--- src/rtl/decoder_proj_pkg.sv ---
// Shared definitions for the decoder_proj front end: FSM encoding, default
// code width and the debounce counter sizing helper.
package decoder_proj_pkg;

    localparam int WIDTH_DEFAULT = 7;

    typedef enum logic [1:0] {
        INIT   = 2'd0,
        SETTLE = 2'd1,
        TRACK  = 2'd2
    } cond_state_t;

    function automatic int counter_width(input int debounce_cycles);
        return $clog2(debounce_cycles);
    endfunction

endpackage

--- src/rtl/decoder_input_conditioner_if.sv ---
// Pad-side and decoder-side signals of the input conditioner. The master
// drives the raw pads and enable; the slave (the conditioner) drives the code.
interface decoder_input_conditioner_if
    import decoder_proj_pkg::*;
#(
    parameter int WIDTH    = WIDTH_DEFAULT,
    parameter int GLITCH_W = 8
);
    logic [WIDTH-1:0]    io_in;
    logic                enable;
    logic [WIDTH-1:0]    code_out;
    logic                code_valid;
    logic                stable;
    logic [GLITCH_W-1:0] glitch_count;

    modport master (
        output io_in, enable,
        input  code_out, code_valid, stable, glitch_count
    );

    modport slave (
        input  io_in, enable,
        output code_out, code_valid, stable, glitch_count
    );
endinterface

--- src/rtl/decoder_input_conditioner_pad_sync.sv ---
// WIDTH x STAGES plain flop synchroniser for asynchronous pad inputs.
// Nothing sits between stages so metastability gets full cycles to resolve.
module pad_sync #(
    parameter int WIDTH  = 7,
    parameter int STAGES = 2
) (
    input  logic             clock,
    input  logic             reset,
    input  logic [WIDTH-1:0] d,
    output logic [WIDTH-1:0] q
);
    for (genvar gi = 0; gi < STAGES; gi++) begin : g_stage
        logic [WIDTH-1:0] q_reg;
        if (gi == 0) begin : g_first
            always_ff @(posedge clock or posedge reset) begin
                if (reset) q_reg <= '0;
                else       q_reg <= d;
            end
        end else begin : g_next
            always_ff @(posedge clock or posedge reset) begin
                if (reset) q_reg <= '0;
                else       q_reg <= g_stage[gi-1].q_reg;
            end
        end
    end

    assign q = g_stage[STAGES-1].q_reg;
endmodule

--- src/rtl/decoder_input_conditioner.sv ---
// Synchronises the raw pad word, debounces it as a unit and publishes each
// new stable code with a one-cycle strobe; abandoned candidates are counted.
module decoder_input_conditioner
    import decoder_proj_pkg::*;
#(
    parameter int WIDTH           = WIDTH_DEFAULT,
    parameter int SYNC_STAGES     = 2,
    parameter int DEBOUNCE_CYCLES = 16,
    parameter int GLITCH_W        = 8
) (
    input logic                        clock,
    input logic                        reset,
    decoder_input_conditioner_if.slave bus
);
    localparam int             CW       = counter_width(DEBOUNCE_CYCLES);
    localparam logic [CW-1:0]  CNT_LAST = CW'(DEBOUNCE_CYCLES - 1);

    logic [WIDTH-1:0]    sync_q;
    cond_state_t         state_reg, state_next;
    logic [WIDTH-1:0]    candidate_reg, candidate_next;
    logic [CW-1:0]       counter_reg, counter_next;
    logic [WIDTH-1:0]    code_reg, code_next;
    logic                valid_reg, valid_next;
    logic                stable_reg, stable_next;
    logic [GLITCH_W-1:0] glitch_reg, glitch_next;
    logic                accepted_reg, accepted_next;

    pad_sync #(
        .WIDTH  (WIDTH),
        .STAGES (SYNC_STAGES)
    ) u_pad_sync (
        .clock (clock),
        .reset (reset),
        .d     (bus.io_in),
        .q     (sync_q)
    );

    always_ff @(posedge clock or posedge reset) begin
        if (reset) state_reg <= INIT;
        else       state_reg <= state_next;
    end

    always_comb begin
        state_next = state_reg;
        if (bus.enable) begin
            unique case (state_reg)
                INIT:    state_next = SETTLE;
                SETTLE:  if (sync_q == candidate_reg && counter_reg == CNT_LAST)
                             state_next = TRACK;
                TRACK:   if (sync_q != code_reg) state_next = SETTLE;
                default: state_next = INIT;
            endcase
        end
    end

    always_comb begin
        candidate_next = candidate_reg;
        counter_next   = counter_reg;
        code_next      = code_reg;
        valid_next     = 1'b0;
        stable_next    = stable_reg;
        glitch_next    = glitch_reg;
        accepted_next  = accepted_reg;
        if (bus.enable) begin
            unique case (state_reg)
                INIT: begin
                    candidate_next = sync_q;
                    counter_next   = '0;
                    stable_next    = 1'b0;
                end
                SETTLE: begin
                    stable_next = 1'b0;
                    if (sync_q != candidate_reg) begin
                        candidate_next = sync_q;
                        counter_next   = '0;
                        // Before the first acceptance the synchroniser is still
                        // filling from its reset value, so that is not a glitch.
                        if (accepted_reg && glitch_reg != '1)
                            glitch_next = glitch_reg + GLITCH_W'(1);
                    end else if (counter_reg == CNT_LAST) begin
                        code_next     = candidate_reg;
                        valid_next    = !accepted_reg || (candidate_reg != code_reg);
                        accepted_next = 1'b1;
                    end else begin
                        counter_next = counter_reg + CW'(1);
                    end
                end
                TRACK: begin
                    if (sync_q != code_reg) begin
                        candidate_next = sync_q;
                        counter_next   = '0;
                        stable_next    = 1'b0;
                    end else begin
                        stable_next = 1'b1;
                    end
                end
                default: begin
                    stable_next = 1'b0;
                end
            endcase
        end
    end

    always_ff @(posedge clock or posedge reset) begin
        if (reset) begin
            candidate_reg <= '0;
            counter_reg   <= '0;
            code_reg      <= '0;
            valid_reg     <= 1'b0;
            stable_reg    <= 1'b0;
            glitch_reg    <= '0;
            accepted_reg  <= 1'b0;
        end else begin
            candidate_reg <= candidate_next;
            counter_reg   <= counter_next;
            code_reg      <= code_next;
            valid_reg     <= valid_next;
            stable_reg    <= stable_next;
            glitch_reg    <= glitch_next;
            accepted_reg  <= accepted_next;
        end
    end

    assign bus.code_out     = code_reg;
    assign bus.code_valid   = valid_reg;
    assign bus.stable       = stable_reg;
    assign bus.glitch_count = glitch_reg;
endmodule

--- src/flat_wrapper.sv ---
// flat-port wrapper written by rule: the top's interface ports become plain ports
module decoder_input_conditioner_flat import decoder_proj_pkg::*;
#(
    parameter int WIDTH           = WIDTH_DEFAULT,
    parameter int SYNC_STAGES     = 2,
    parameter int DEBOUNCE_CYCLES = 16,
    parameter int GLITCH_W        = 8
)
  (clock, reset, bus_io_in, bus_enable, bus_code_out, bus_code_valid, bus_stable, bus_glitch_count);
  decoder_input_conditioner_if #(.WIDTH(WIDTH), .GLITCH_W(GLITCH_W)) bus_i ();
  input logic clock;
  input logic reset;
  input wire logic [$bits(bus_i.io_in)-1:0] bus_io_in;
  input wire logic [$bits(bus_i.enable)-1:0] bus_enable;
  output wire logic [$bits(bus_i.code_out)-1:0] bus_code_out;
  output wire logic [$bits(bus_i.code_valid)-1:0] bus_code_valid;
  output wire logic [$bits(bus_i.stable)-1:0] bus_stable;
  output wire logic [$bits(bus_i.glitch_count)-1:0] bus_glitch_count;
  assign bus_i.io_in = bus_io_in;
  assign bus_i.enable = bus_enable;
  assign bus_code_out = bus_i.code_out;
  assign bus_code_valid = bus_i.code_valid;
  assign bus_stable = bus_i.stable;
  assign bus_glitch_count = bus_i.glitch_count;
  decoder_input_conditioner #(.WIDTH(WIDTH), .SYNC_STAGES(SYNC_STAGES), .DEBOUNCE_CYCLES(DEBOUNCE_CYCLES), .GLITCH_W(GLITCH_W)) u_core (.clock(clock), .reset(reset), .bus(bus_i));
endmodule
--- config.mk ---
export PLATFORM = ihp-sg13g2
export DESIGN_NAME = decoder_input_conditioner_flat
export DESIGN_NICKNAME = d
export VERILOG_FILES = /design/src/rtl/decoder_proj_pkg.sv /design/src/rtl/decoder_input_conditioner_if.sv /design/src/rtl/decoder_input_conditioner_pad_sync.sv /design/src/rtl/decoder_input_conditioner.sv /design/src/flat_wrapper.sv
export SDC_FILE = /design/constraint.sdc
export NUM_CORES = 1
export LEC_CHECK = 0
export BUFFER_PORTS_ARGS = -buffer_cell sg13g2_buf_2
export CORE_ASPECT_RATIO = 1.4
export CORE_MARGIN = 25
export CORE_UTILIZATION = 45
export CTS_BUF_LIST = sg13g2_buf_2 sg13g2_buf_4 sg13g2_buf_8
export DETAILED_ROUTE_END_ITERATION = 6
export PLACE_DENSITY = 0.67
export SLEW_MARGIN = 0
export SYNTH_ARGS = -nofsm -noshare
export SYNTH_HDL_FRONTEND = slang
export SYNTH_HIERARCHICAL = 1
export SYNTH_SLANG_ARGS = --single-unit
--- constraint.sdc ---
create_clock -name clock -period 1.6 [get_ports clock]
set_clock_uncertainty 0.15 [all_clocks]
set_input_delay 0.08 -clock clock [delete_from_list [all_inputs] [get_ports clock]]
set_output_delay 0.08 -clock clock [all_outputs]
set_load 0.05 [all_outputs]
# Yosys cells after proc, flatten, opt, wreduce, memory -nomap -nowiden
# Cells that the tools add are included.
# word_totals
latch_bits,0
ram_bits,0
reg_bits,45
mem_bits_ro,0
out_inout_bits,17
elab_cells,52
mem_count,0
in_bits,10
# op_classes
div_mod_pow,0
shift,0
addsub,2
bitwise,1
n_eq_ne,12
order_cmp,0
n_mux,16
reduce_logical,11
mul,0
# op_table
op,count
7-bit inequality test,3
7-bit one-hot mux with 3 select lines,1
4-bit AND reduction,4
7-bit two-way mux,2
4-bit two-way mux,3
4-bit one-hot mux with 3 select lines,1
8-bit by 1-bit adder with 8-bit output (second input constant),1
8-bit inequality test (second input constant),1
7-bit == test,1
1-bit two-way mux,6
2-bit by 1-bit inequality test with 1-bit output (second input constant),3
2-bit one-hot mux with 3 select lines,1
4-bit by 1-bit adder with 4-bit output (second input constant),1
4-bit == test (second input constant),1
2-bit two-way mux,2
3-bit by 2-bit inequality test with 1-bit output (second input constant),1
3-bit AND reduction,1
3-bit nonzero test,1
2-bit by 1-bit == test with 1-bit output (second input constant),1
2-bit == test (second input constant),1
1-bit logical AND,2
2-bit logical NOT,1
1-bit logical NOT,1
1-bit logical OR,1
1-bit NOT,1

# Longest topological paths before layout
# Gate-level depths: netlist of run 1.
# logic_depth
word_depth,6
ltp_mapped,6
ltp_nobuf,5

# Cells and area by module
# Netlist of run 1, hierarchy kept.
# by_module_without_submodules
mod,cells_each,instances,area_per_inst_um2,seq_area_each_um2
decoder_input_conditioner,133,1,2792.3,1518.7
pad_sync,15,1,693.1,685.8

# Worst setup path after synthesis of run 1
# OpenSTA, ideal clock, no wires.
# synth_path
path_type,flip-flop to flip-flop
startpoint,register u_core.code_reg[4] (netlist: u_core/bus.code_out[4])
endpoint,register u_core.candidate_reg[0]
setup_time_ns,0.122
arrival_ns,1.293
stages_incl_launch_ff,7
path_slack_ns,0.035
period_less_slack_ns,1.565
n_path_buf,1
required_time_ns,1.328
cell_sequence,dfrbpq_1 > xor2_1 > nor4_1 > a221oi_1 > nor2b_2 > buf_8 > mux2_1
# synth_via
elab_chain_cells,3
# synth_rtl
element,line,source
"start, declared",decoder_input_conditioner.sv:22,"logic [WIDTH-1:0] code_reg, code_next;"
"start signal, assigned",decoder_input_conditioner.sv:116,code_reg <= code_next;
7-bit inequality test,decoder_input_conditioner.sv:89,if (sync_q != code_reg) begin
2-bit by 1-bit inequality test with 1-bit output (no line),-,
4-bit AND reduction (no line),-,
"end signal, assigned",decoder_input_conditioner.sv:114,candidate_reg <= candidate_next;
"end, declared",decoder_input_conditioner.sv:20,"logic [WIDTH-1:0] candidate_reg, candidate_next;"
# No other way between the ends.
# A chain may end at the register's enable or synchronous reset.

# Worst setup path after layout of run 1
# layout_path
startpoint,register u_core.candidate_reg[4]
endpoint,register u_core.code_reg[3] (netlist: u_core/bus.code_out[3])
# layout_via
elab_chain_cells,3
# layout_rtl
element,line,source
7-bit inequality test,decoder_input_conditioner.sv:73,if (sync_q != candidate_reg) begin
1-bit NOT (no line),-,
4-bit AND reduction (no line),-,
# No other way between the ends.

==> results.md, run 1 <==
- The signal on the critical path passes through xnor2_1 -> nand4_1 -> nor2_1 -> nand2_2 -> buf_1 -> mux2_1.
- The chip width is roughly 120 µm.
- The data required time at the worst endpoint is 1.56 ns.
- STA classifies the critical path endpoint as a register.
- The startpoint type of the worst setup path is a register.
- Leaving out fill and tap cells, the most frequent cells in the layout are 45 x sg13g2_dfrbpq_1, 27 x sg13g2_buf_2, 15 x sg13g2_xor2_1, 15 x sg13g2_mux2_1, 12 x sg13g2_xnor2_1.
- The worst slew margin relative to its limit is 90.2%.
- The number of global-route vias before repair was around 1,300.
- The deepest level of the CTS H-tree is 3.
- The number of DRC markers after the initial detailed-route iteration is 98.
- Leaving out fill and tap cells, the most frequent cell in the layout is sg13g2_dfrbpq_1.
- The library cell contributing the largest single delay on the critical path is sg13g2_dfrbpq_1.
- In this run, distinct cell masters in the synthesized netlist total 27.
- The post-synthesis net count is 158.
- For the worst-skew pair, the clock arrives at the later sink with an insertion delay of 0.23 ns.
- Along the worst hold path, the cell count comes to 0.
- The number of I/O pins is 27.
- The length in cells of the worst reg-to-reg path is 6.
- By area the synthesized netlist is led by sg13g2_dfrbpq_1 63%, sg13g2_mux2_1 7.8%, sg13g2_xor2_1 6.2%.
- The number of antenna diodes is 0.
- The flip-flop and latch count after synthesis is 45.
- The core area is between 7000 and 8000 µm².
- Sequential cells were found to cover 63.2% of the synthesized design area.
- The power density over the cells is 518 nW/µm².
- Setup repair after global routing left no endpoint under its margin.
- The filler cell count is 416.
- The synthesized instance count is between 100 and 150.
- The flow ran to the end, and the final reports show no timing, DRC or antenna violations.
- For this run, the top clock speed supported by timing is 0.683 GHz.
- The clock net in this run drives a total of 45 sinks.
- Once the floorplan was initialized, standard cells occupied 46.2% of the core.
- In the final timing run, aggregate negative setup slack is 0 ns.
- The design draws approximately 0.0021 W.
- The global-route total usage across every layer is 4.44%.
- TritonCTS built the clock tree.
- The number of antenna violations at the first check in global routing is 0.
- The worst path arrival time is roughly 1.4 ns.
- The share of the synthesized area in the top cell type is 63.2%.
- For the pin with the worst max-slew slack, the measured transition is between 0.2 and 0.25 ns.
- The count of input and output buffers is 26.
- The flip-flop count of the largest register, all copies and words added is 8.
- Buffers inserted during clock tree synthesis total 9.
- In this run the vertical extent of the chip is about 150 µm.
- The remaining routing DRC violations is 0.
- The global-route wire length before repair is ~9200 µm.
- The largest net degree at the start of global routing is 9.
- The main flop type after synthesis is sg13g2_dfrbpq_1.
- For this block, the via count after detailed routing is between 1,000 and 1,500.
- The average wire per cell in the routed design is 28.0 µm.
- The remaining antenna violation count is 0.
- The worst setup path is of the reg -> reg kind.
- The design received a total of 0 well taps at floorplan.
- The proportion of layout cells with a drive suffix above 1 is 19.9%.
- The number of warnings issued by yosys is 5.
- The floorplan row count is 27.
- For this run the aggregate overflow at the end of global routing stands at 0.
- The analysis attributes to cell leakage a power of 240 nW.
- The number of nets in the final layout is 215.
- The clock passes through at most 2 buffers.
- The biggest area contributor in the post-synthesis netlist is sg13g2_dfrbpq_1.
- The number of max-fanout violations in the final report was 0.
- The length of the first detailed-routing pass in iterations is 4.
- Detailed placement finished with a half-perimeter wire length of roughly 4500 µm.
- After clock tree synthesis, the clock-pin slew on the worst setup and hold paths is ~0.04 ns.
- Routability-driven placement finished with a final weighted congestion of 0.513.
- Each instance of the synthesized netlist takes up on average 23.6 µm².
- The count of final max-slew check failures is 0.
- In this run the worst path has a maximum fanout of 5.
- Setup violations remaining at the end of the flow were counted as 0.
- The routed design has approximately 5800 µm of wire.
- The max-capacitance violation count is 0.
- The root buffer selected by CTS is sg13g2_buf_4.
- Using the TritonRoute via totals, the vias-per-cell ratio works out to ~6.
- VDD sags by at most about 4.5 mV.
- The share of the clock period used by the worst path after layout is 91.5%.
- The type of the worst min-delay path is reg -> reg.
- On the worst path, the slowest cell contributes a delay of approximately 0.23 ns.
- The number of hold violations in the final report is 0.
- The clock period minus final worst setup slack is roughly 1.5 ns.
- Compared with the post-synthesis result, the final layout area differs by 17.1%.
- The die covers 19,200 µm².
- The post-synthesis cell area is 3490 µm².
-- Yosys cell counts, types with 2 or more instances --
library cell and n:
sg13g2_dfrbpq_1 45, sg13g2_nor3_1 3, sg13g2_a221oi_1 2, sg13g2_nand4_1 3
sg13g2_nor4_1 4, sg13g2_a21oi_1 6, sg13g2_nand2_1 5, sg13g2_xor2_1 15
sg13g2_nand3_1 6, sg13g2_inv_1 6, sg13g2_nand2b_1 6, sg13g2_and4_1 4
sg13g2_xnor2_1 12, sg13g2_o21ai_1 4, sg13g2_mux2_1 15
-- cell type report --
class,count,area (µm²),area share [%]
Inverter,7,39.9,0.978
Timing Repair Buffer,47,472,11.6
Multi-Input combinational cell,95,1220,29.8
Clock inverter,3,16.3,0.400
Sequential cell,45,2200,54.0
Clock buffer,9,131,3.20
-- cells by family (layout without fill, tap and decap cells) --
kind of cell	Yosys count	in the layout	share of synthesized area [%]
muxes	16	16	8.38
buffers and inverters	8	66	1.82
xor gates and xnor gates	27	27	11.2
AOI/OAI and AO/OA	14	14	4.11
and+or+nand+nor	38	38	11.2
DFF	45	45	63.2
-- final timing paths --
check,start,to,slack [ns]
setup / recovery,u_core/candidate_reg[4],u_core/bus.code_out[3],0.14
min in group asynchronous,reset,u_core/u_pad_sync/g_stage[0].q_reg[0],0.32
setup reg to reg,u_core/candidate_reg[4],u_core/bus.code_out[3],0.14
hold / removal,u_core/u_pad_sync/g_stage[0].q_reg[5],u_core/u_pad_sync/q[5],0.05
hold reg to reg,u_core/u_pad_sync/g_stage[0].q_reg[5],u_core/u_pad_sync/q[5],0.05
max in group asynchronous,reset,u_core/bus.glitch_count[1],0.46
-- where the power goes --
part / internal (W) / switching, W
clock network: 0.000212 / 0.000232
registers: 0.00154 / 0.0000226
logic: 0.0000568 / 0.0000501
total: 0.00181 / 0.000305
-- metrics by stage --
step / setup slack [ns] / std cells / util, % / cell area [µm²] / hold slack [ns]
2_1_floorplan: 0.0349 / 148 / - / 3490 / -0.0378
3_3_place_gp: 0.0616 / 184 / 50.1 / 3780 / 0.0219
3_5_place_dp: 0.0579 / 184 / 50.1 / 3780 / 0.0211
4_1_cts: 0.0402 / 205 / 54.0 / 4070 / 0.0460
5_1_grt: 0.0240 / 206 / 54.1 / 4080 / 0.0500
6_report: 0.135 / 206 / 54.1 / 4080 / 0.0454
-- worst max-delay path: cells and delay by family, from the launching register on --
family | cells | cell delay [ns]
xor gates and xnor gates | 1 | 0.14
muxes | 1 | 0.16
DFF | 1 | 0.23
and+or+nand+nor | 3 | 0.50
buffers and inverters | 1 | 0.17
-- layer usage --
| layer | up-vias | global-route usage, % | routed length (µm) |
|---|---|---|---|
| Metal1 | 667 | - | - |
| Metal2 | 582 | 12.5 | 3440 |
| Metal3 | 18 | 6.09 | 2250 |
| Metal4 | 0 | 0 | 84 |
| Metal5 | - | 0 | 0 |
-- timing repair --
action / in CTS / in global routing
setup endpoints to repair: 0 / 4
setup buffers: 0 / 1
hold endpoints to repair: 11 / 0
hold buffers: 9 / 0
resized for setup: 0 / 0
Power figures use the tool's default switching activity.
==> run 2, diff against run 1 <==
ABC_AREA = 1   (was not set)
PLACE_DENSITY = not set   (was 0.67)
PLACE_DENSITY_LB_ADDON = 0.2   (was not set)
REMOVE_ABC_BUFFERS = 1   (was not set)
==> run 2 against run 1 <==
  * Total power increased by 17%
  * Critical path depth is 2 higher
  * Global-route usage about the same
  * Largest power group unchanged
  * Critical path type unchanged
  * Register-to-register slack improved by 0.05 ns
==> results.md, run 2 <==
- The flow ran to the end, and the final reports show no timing, DRC or antenna violations.
- The commonest cells after synthesis are 65 x sg13g2_nand2_1, 45 x sg13g2_dfrbpq_1, 31 x sg13g2_inv_1.
- The leakage dissipation came to 260 nW (+8.3%).
- TritonCTS built the clock tree.
- The clock input transition at the sequential cells of the worst setup and hold paths is 0.04 ns (about the same).
- The deepest level of the CTS H-tree is 3 (unchanged).
- The flip-flop and latch count after synthesis is 45 (unchanged).
- The sequential cell fraction of total power is 68.0% (-5.9 points).
- The transition at the pin with the smallest max-transition slack is 0.271 ns (+0.0261 ns).
- The count of input and output buffers is 26 (unchanged).
- The floorplan row count is 28 (+3.7%).
- The synthesized instance count is 247 (+67%).
- The library cell used most frequently in the layout, excluding fill and tap cells, is sg13g2_nand2_1.
- The most used flip-flop cell after synthesis is sg13g2_dfrbpq_1.
- The number of antenna diodes came to 0 (unchanged).
- The number of gates given a new drive strength after cts is 0 (unchanged).
- The remaining routing DRC violations is 0 (unchanged).
- The clock latency on the worst-skew pair came to 0.23 ns (about the same).
- The number of nets in the final layout is 310 (+44%).
- The core area is 8330 µm² (+10%).
- The proportion of layout cells with a drive suffix above 1 came to 16.3% (-3.6 points).
- The area occupied by multi-input gates is 1510 µm² (+24%).
- The register area share after synthesis is 55.6% (-7.6 points).
- The hold path startpoint is u_core/u_pad_sync/g_stage[0].q_reg[5].
- The number of DRC markers after the initial detailed-route iteration is 71 (-28%).
- Walking the worst path, the cells encountered are nand3_1 -> nor2b_2 -> nand2_2 -> nor2b_2 -> nand3_1 -> nand2_2 -> buf_1 -> xnor2_1.
- The number of library cell types mapped by synthesis was 22 (-19%).
- The initial core utilization is 47.6% (+1.4 points).
- The peak per-stage delay on the critical path was 0.24 ns (about the same).
- The number of max-fanout violations in the final report is 0 (unchanged).
- The tap cell count is 0 (unchanged).
- The number of I/O pins is 27 (unchanged).
- The library cells used most frequently in the layout, excluding fill and tap cells, are 65 x sg13g2_nand2_1, 45 x sg13g2_dfrbpq_1, 34 x sg13g2_inv_1, 27 x sg13g2_buf_2, 18 x sg13g2_nor2_1.
- The startpoint type of the worst setup path is a register.
- The maximum clock rate is 0.708 GHz (+3.7%).
- The worst path arrival time came to 1.36 ns (-0.06 ns).
- The chip width is 129 µm (+4.0%).
- The largest net degree at the start of global routing is 9 (unchanged).
- The worst register-to-register path begins at u_core/bus.glitch_count[0].
- The number of hold violations in the final report is 0 (unchanged).
- The routed via count divided by cell count is 5.50 (-11%).
- The chip height is 161 µm (+4.5%).
- The net load switching power is 0.000504 W (+65%).
- The clock sink count was 45 (unchanged).
- The number of buffers created by CTS is 9 (unchanged).
- The number of antenna violations at the first check in global routing was 0 (unchanged).
- The number of failing setup endpoints in the final timing report is 0 (unchanged).
- The depth of the critical timing path with buffers and inverters included is 8 (+2).
- From synthesis to final layout, the design area changed by 13.8%.
- The proportion of power drawn by combinational gates is 13.8% (+8.7 points).
- The post-detailed-placement half-perimeter wirelength is 4700 µm (+5.0%).
- The tightest min-delay check is of the reg -> reg type.
- STA classifies the critical path endpoint as a register.
- The average wire per cell in the routed design came to 20.2 µm (-28%).
- The maximum fanout along the worst path is 7 (+2).
- The share of the synthesized area in the top cell type came to 55.6% (-7.6 points).
- The setup TNS after final layout is 0 ns (unchanged).
- The worst path buffer plus inverter count is 1 (unchanged).
- The post-synthesis cell area is 3960 µm² (+14%).
- The cell area after layout is 4510 µm² (+10%).
- The share of the clock period used by the worst path after layout is 88.3% (-3.2 points).
- Ranked by total cell area, the synthesized netlist is headed by sg13g2_dfrbpq_1 56%, sg13g2_nand2_1 12%, sg13g2_xnor2_1 5.5%.
- The cell area after placement is 4210 µm² (+12%).
- The root buffer selected by CTS is sg13g2_buf_4.
- The kind of cell adding the most delay to the critical path is simple AND/OR/NAND/NOR gates.
- The worst hold path depth is 0 (unchanged).
- The area of the die is 20,800 µm² (+8.6%).
- The part of the total power dissipated in the clock network came to 18.2% (-2.8 points).
- The data required time at the worst endpoint was 1.55 ns (about the same).
- The number of warnings issued by yosys is 5 (unchanged).
- The vias after detailed routing came to 1,655 (+31%).
- The reg-to-reg setup timing slack is 0.19 ns (+0.05 ns).
- The worst slew margin relative to its limit was 89.2% (-1.0 points).
- The reg-to-reg critical path endpoint is u_core/bus.glitch_count[0].
- The clock period minus final worst setup slack was 1.41 ns (-0.0518 ns).
- The filler cell count came to 473 (+14%).
- The flip-flop count of the largest register, all copies and words added is 8 (unchanged).
- The remaining global-route overflow is 0 (unchanged).
- The total internal power is 0.00196 W (+8.6%).
- The area taken by flip-flops and latches came to 2200 µm² (unchanged).
- The mean instance size in the synthesized netlist is 16.0 µm² (-32%).
- Setup repair after global routing left no endpoint under its margin.
- The length in cells of the worst reg-to-reg path was 8 (+2).
- The peak supply drop is 11.4 mV (+150%).
- The max-capacitance violation count is 0 (unchanged).
- The synthesized design spends more area on one cell type than any other, namely sg13g2_dfrbpq_1.
- The power density over the cells is 547 nW/µm² (+5.7%).
- The startpoint-to-endpoint class of the critical path is reg -> reg.
- The proportion of total power due to net switching is 20.4% (+6.0 points).
- The count of final max-slew check failures is 0 (unchanged).
- The endpoint with the worst hold slack is u_core/u_pad_sync/q[5].
- The global-route total usage across every layer is 4.40% (-0.043 points).
- The global-route wire length before repair is 9910 µm (+7.7%).
- The most common cell in the synthesized netlist is sg13g2_nand2_1.
- The worst-case clock buffer depth is 2 (unchanged).
- The total wire length is 6070 µm (+5.1%).
- The library cell contributing the largest single delay on the critical path is sg13g2_dfrbpq_1.
- The final RePlAce weighted congestion is 0.460 (-10%).
- The remaining antenna violation count is 0 (unchanged).
- The number of global-route vias before repair was 1,642 (+23%).
- The length of the first detailed-routing pass in iterations is 5 (+1).
[run 2: stage by stage]
step / utilization, % / hold slack (ns) / setup slack, ns / total power [W] / instances
after floorplan: - / -0.0378 / 0.174 / 0.00193 / 243
after global placement: 50.6 / 0.0208 / 0.243 / 0.00202 / 280
after detailed placement: 50.6 / 0.0211 / 0.206 / 0.00203 / 280
after CTS: 54.1 / 0.0458 / 0.178 / 0.00249 / 301
after global routing: 54.1 / 0.0501 / 0.0322 / 0.00258 / 301
final: 54.1 / 0.0455 / 0.187 / 0.00247 / 301
[run 2: worst max path at each step]
stage,from,endpoint,slack (ns)
after global placement,u_core/bus.glitch_count[0],u_core/bus.glitch_count[0],0.24
after floorplan,u_core/bus.code_out[4],u_core/candidate_reg[0],0.17
after CTS,u_core/bus.glitch_count[0],u_core/bus.glitch_count[0],0.18
after global routing,u_core/bus.glitch_count[1],u_core/bus.glitch_count[2],0.03
final,u_core/bus.glitch_count[0],u_core/bus.glitch_count[0],0.19
after detailed placement,u_core/bus.glitch_count[0],u_core/bus.glitch_count[0],0.21
[run 2: kinds of logic (layout without fill, tap and decap cells)]
family	Yosys count	in the layout	synth area share, %
simple gates	120	120	24.7
flops	45	45	55.6
xor+xnor	22	22	8.06
buf+inv	37	91	6.27
compound gates	23	23	5.36
[run 2: repair_timing]
item,4_1_cts,5_1_grt
endpoints found under the setup margin,0,0
setup buffers,0,0
hold buffers,9,0
hold endpoints to repair,17,0
[run 2: final cells by class]
class,count,share of cell area [%]
Inverter,33,4.06
Multi-Input combinational cell,165,33.5
Clock inverter,3,0.362
Timing Repair Buffer,46,10.3
Sequential cell,45,48.9
Clock buffer,9,2.90
[run 2: worst register-to-register path, stage by stage (launching register included)]
cell             delay, ns
sg13g2_dfrbpq_1       0.24
sg13g2_nand3_1        0.17
sg13g2_nor2b_2        0.11
sg13g2_nand2_2        0.08
sg13g2_nor2b_2        0.08
sg13g2_nand3_1        0.10
sg13g2_nand2_2        0.09
sg13g2_buf_1          0.16
sg13g2_xnor2_1        0.12
[run 2: routing by layer]
metal	track usage, %	routed length (µm)
Metal5	0	0
Metal2	11.6	3490
Metal3	6.45	2480
Metal4	0	99
[run 2: power by group through the flow]
stage | clock (W) | sequential [W] | combinational, W
6_report | 0.000449 | 0.00168 | 0.000340
4_1_cts | 0.000468 | 0.00168 | 0.000344
5_1_grt | 0.000513 | 0.00169 | 0.000374
3_5_place_dp | 0 | 0.00170 | 0.000330
3_3_place_gp | 0 | 0.00170 | 0.000326
2_1_floorplan | 0 | 0.00178 | 0.000148
==> run 3, diff against run 2 <==
CORE_UTILIZATION = 59   (was 45)
==> run 3 against run 2 <==
  * Non-clock buffer count up 2
  * Utilization up 16 points
  * Sequential share of layout area down 0.14 points
  * First-iteration DRC count up 51%
  * Via count up 1.1%
  * Setup slack worse by 0.019 ns
  * Hold slack worse by 0.00070 ns
  * Total power up 0.18%
  * Wire length up 2.5%
  * Cell area up 0.28%
  * Sequential power about the same
  * Fmax down 1.4%
  * Largest cell class unchanged
  * Highest routed layer unchanged
==> results.md, run 3 (same netlist as run 2, synthesis figures left out) <==
- The count of input and output buffers is 26 (unchanged).
- The clock input transition at the sequential cells of the worst setup and hold paths came to 0.04 ns (about the same).
- The chip height is 147 µm (-8.7%).
- The proportion of power drawn by combinational gates is 13.9% (about the same).
- The share of the clock period used by the worst path after layout is 89.5% (+1.2 points).
- The area growth from synthesis to layout is 14.1%.
- The chip width is 119 µm (-7.8%).
- The type of the worst min-delay path is reg -> reg.
- The leakage dissipation was 144 nW (-44%).
- The total wire length came to 6220 µm (+2.5%).
- The number of DRC markers after the initial detailed-route iteration is 107 (+51%).
- The category of the worst setup path capture point is a register.
- The vias after detailed routing is 1,673 (+1.1%).
- The clock period minus final worst setup slack is 1.43 ns (+0.0195 ns).
- TritonCTS built the clock tree.
- The worst-case clock buffer depth is 2 (unchanged).
- The post-CTS setup-driven buffer insertion count came to 0 (unchanged).
- The core area is 6490 µm² (-22%).
- The peak supply drop is 6.13 mV (-46%).
- The initial core utilization is 61.1% (+14 points).
- The clock sink count is 45 (unchanged).
- The post-layout utilization of the core was 69.7% (+16 points).
- The part of the total power dissipated in the clock network came to 18.1% (about the same).
- The number of hold violations in the final report came to 0 (unchanged).
- The max-capacitance violation count came to 0 (unchanged).
- The tap cell count came to 0 (unchanged).
- The number of gates given a new drive strength after cts came to 0 (unchanged).
- The remaining antenna violation count is 0 (unchanged).
- The library cell used most frequently in the layout, excluding fill and tap cells, is sg13g2_nand2_1.
- The root buffer selected by CTS is sg13g2_buf_4.
- The number of failing setup endpoints in the final timing report was 0 (unchanged).
- The total internal power was 0.00196 W (about the same).
- The clock latency on the worst-skew pair is 0.23 ns (about the same).
- The setup TNS after final layout is 0 ns (unchanged).
- The flip-flop count of the largest register, all copies and words added is 8 (unchanged).
- The sequential cell fraction of total power is 68.0% (about the same).
- The number of antenna violations at the first check in global routing is 0 (unchanged).
- The critical path is of the reg -> reg type.
- The transition at the pin with the smallest max-transition slack is 0.238 ns (-0.0334 ns).
- The average wire per cell in the routed design is 20.5 µm (+1.8%).
- The worst slew margin relative to its limit came to 90.5% (+1.3 points).
- The length of the first detailed-routing pass in iterations is 5 (unchanged).
- The final RePlAce weighted congestion is 0.486 (+5.6%).
- In the layout the commonest cells are 65 x sg13g2_nand2_1, 45 x sg13g2_dfrbpq_1, 34 x sg13g2_inv_1, 26 x sg13g2_buf_2, 18 x sg13g2_nor2_1.
- The floorplan row count came to 25 (-11%).
- Setup repair after global routing left no endpoint under its margin.
- The power density over the cells is 547 nW/µm² (-0.10%).
- The count of final max-slew check failures is 0 (unchanged).
- The number of nets in the final layout came to 312 (+0.65%).
- The remaining global-route overflow is 0 (unchanged).
- The number of global-route vias before repair is 1,612 (-1.8%).
- The maximum clock rate came to 0.698 GHz (-1.4%).
- The run finished with clean final reports.
- The post-detailed-placement half-perimeter wirelength is 4820 µm (+2.7%).
- The routed via count divided by cell count is 5.52 (+0.42%).
- The startpoint type of the worst setup path is a register.
- The data required time at the worst endpoint is 1.54 ns (about the same).
- The proportion of total power due to net switching is 20.6% (+0.13 points).
- The worst path arrival time is 1.37 ns (about the same).
- The net load switching power is 0.000508 W (+0.80%).
- The number of buffers created by CTS is 9 (unchanged).
- The global-route wire length before repair is 9940 µm (+0.36%).
- The number of I/O pins is 27 (unchanged).
- The number of antenna diodes is 0 (unchanged).
- The deepest level of the CTS H-tree is 3 (unchanged).
- The number of max-fanout violations in the final report came to 0 (unchanged).
- The largest net degree at the start of global routing is 9 (unchanged).
- The maximum fanout along the worst path was 8 (+1).
- The proportion of layout cells with a drive suffix above 1 was 15.8% (-0.44 points).
- The overall power of the completed layout is 0.00247 W (+0.18%).
- The remaining routing DRC violations is 0 (unchanged).
- The area of the die is 17,500 µm² (-16%).
- The global-route total usage across every layer was 5.23% (+0.84 points).
==> run 3: cell count changes in the layout (fill, tap and decap cells not counted) <==
cell / change
sg13g2_buf_1: +3
sg13g2_buf_2: -1
==> run 3: metal layers <==
| metal | wire length, µm | GRT usage [%] |
|---|---|---|
| Metal2 | 3530 | 14.8 |
| Metal3 | 2490 | 6.94 |
| Metal4 | 202 | 0.133 |
| Metal5 | 0 | 0 |
==> run 3: per-stage QoR <==
stage          setup slack (ns)  hold WS, ns  cell area [µm²]  std cells
4_1_cts                   0.177       0.0445             4520        303
6_report                  0.168       0.0448             4520        303
5_1_grt                  0.0484       0.0489             4520        303
3_3_place_gp              0.285       0.0208             4230        282
2_1_floorplan             0.174      -0.0378             3900        243
3_5_place_dp              0.193       0.0225             4230        282
==> run 3: worst max-delay path, cell delays in order (launching register included) <==
cell and delay [ns]:
sg13g2_dfrbpq_1 0.24, sg13g2_nand3_1 0.15, sg13g2_nor2b_2 0.10, sg13g2_nand2_2 0.08, sg13g2_nor2b_2 0.08, sg13g2_nand3_1 0.11, sg13g2_nand2_2 0.09, sg13g2_buf_1 0.17
sg13g2_xnor2_1 0.13
==> run 3: worst paths after layout <==
path | from | end | slack (ns) | cells after the start
max | u_core/bus.glitch_count[0] | u_core/bus.glitch_count[0] | 0.17 | 8
min | u_core/u_pad_sync/g_stage[0].q_reg[3] | u_core/u_pad_sync/q[3] | 0.04 | 0
max reg2reg | u_core/bus.glitch_count[0] | u_core/bus.glitch_count[0] | 0.17 | 8
min reg2reg | u_core/u_pad_sync/g_stage[0].q_reg[3] | u_core/u_pad_sync/q[3] | 0.04 | 0
max in group asynchronous | reset | u_core/bus.code_out[3] | 0.54 | 4
min in group asynchronous | reset | u_core/u_pad_sync/g_stage[0].q_reg[3] | 0.33 | 3
==> run 3: area by class of cell <==
cell class              instances  area, µm²
repair buffers                 48        477
fillers                       318       1970
inverters                      33        183
clock buffers                   9        131
clock inverters                 3       16.3
flip-flops and latches         45       2200
multi-input cells             165       1510
==> run 3: repair_timing <==
item | CTS | global route
hold endpoints to repair | 14 | 0
hold buffers | 9 | 0
setup endpoints to repair | 0 | 0
==> run 3: power by group through the flow <==
stage                     combinational (W)  sequential [W]  clock, W
after floorplan                    0.000148         0.00178         0
final                              0.000345         0.00168  0.000447
after CTS                          0.000348         0.00168  0.000461
after detailed placement           0.000334         0.00170         0
after global routing               0.000373         0.00169  0.000509
after global placement             0.000326         0.00169         0
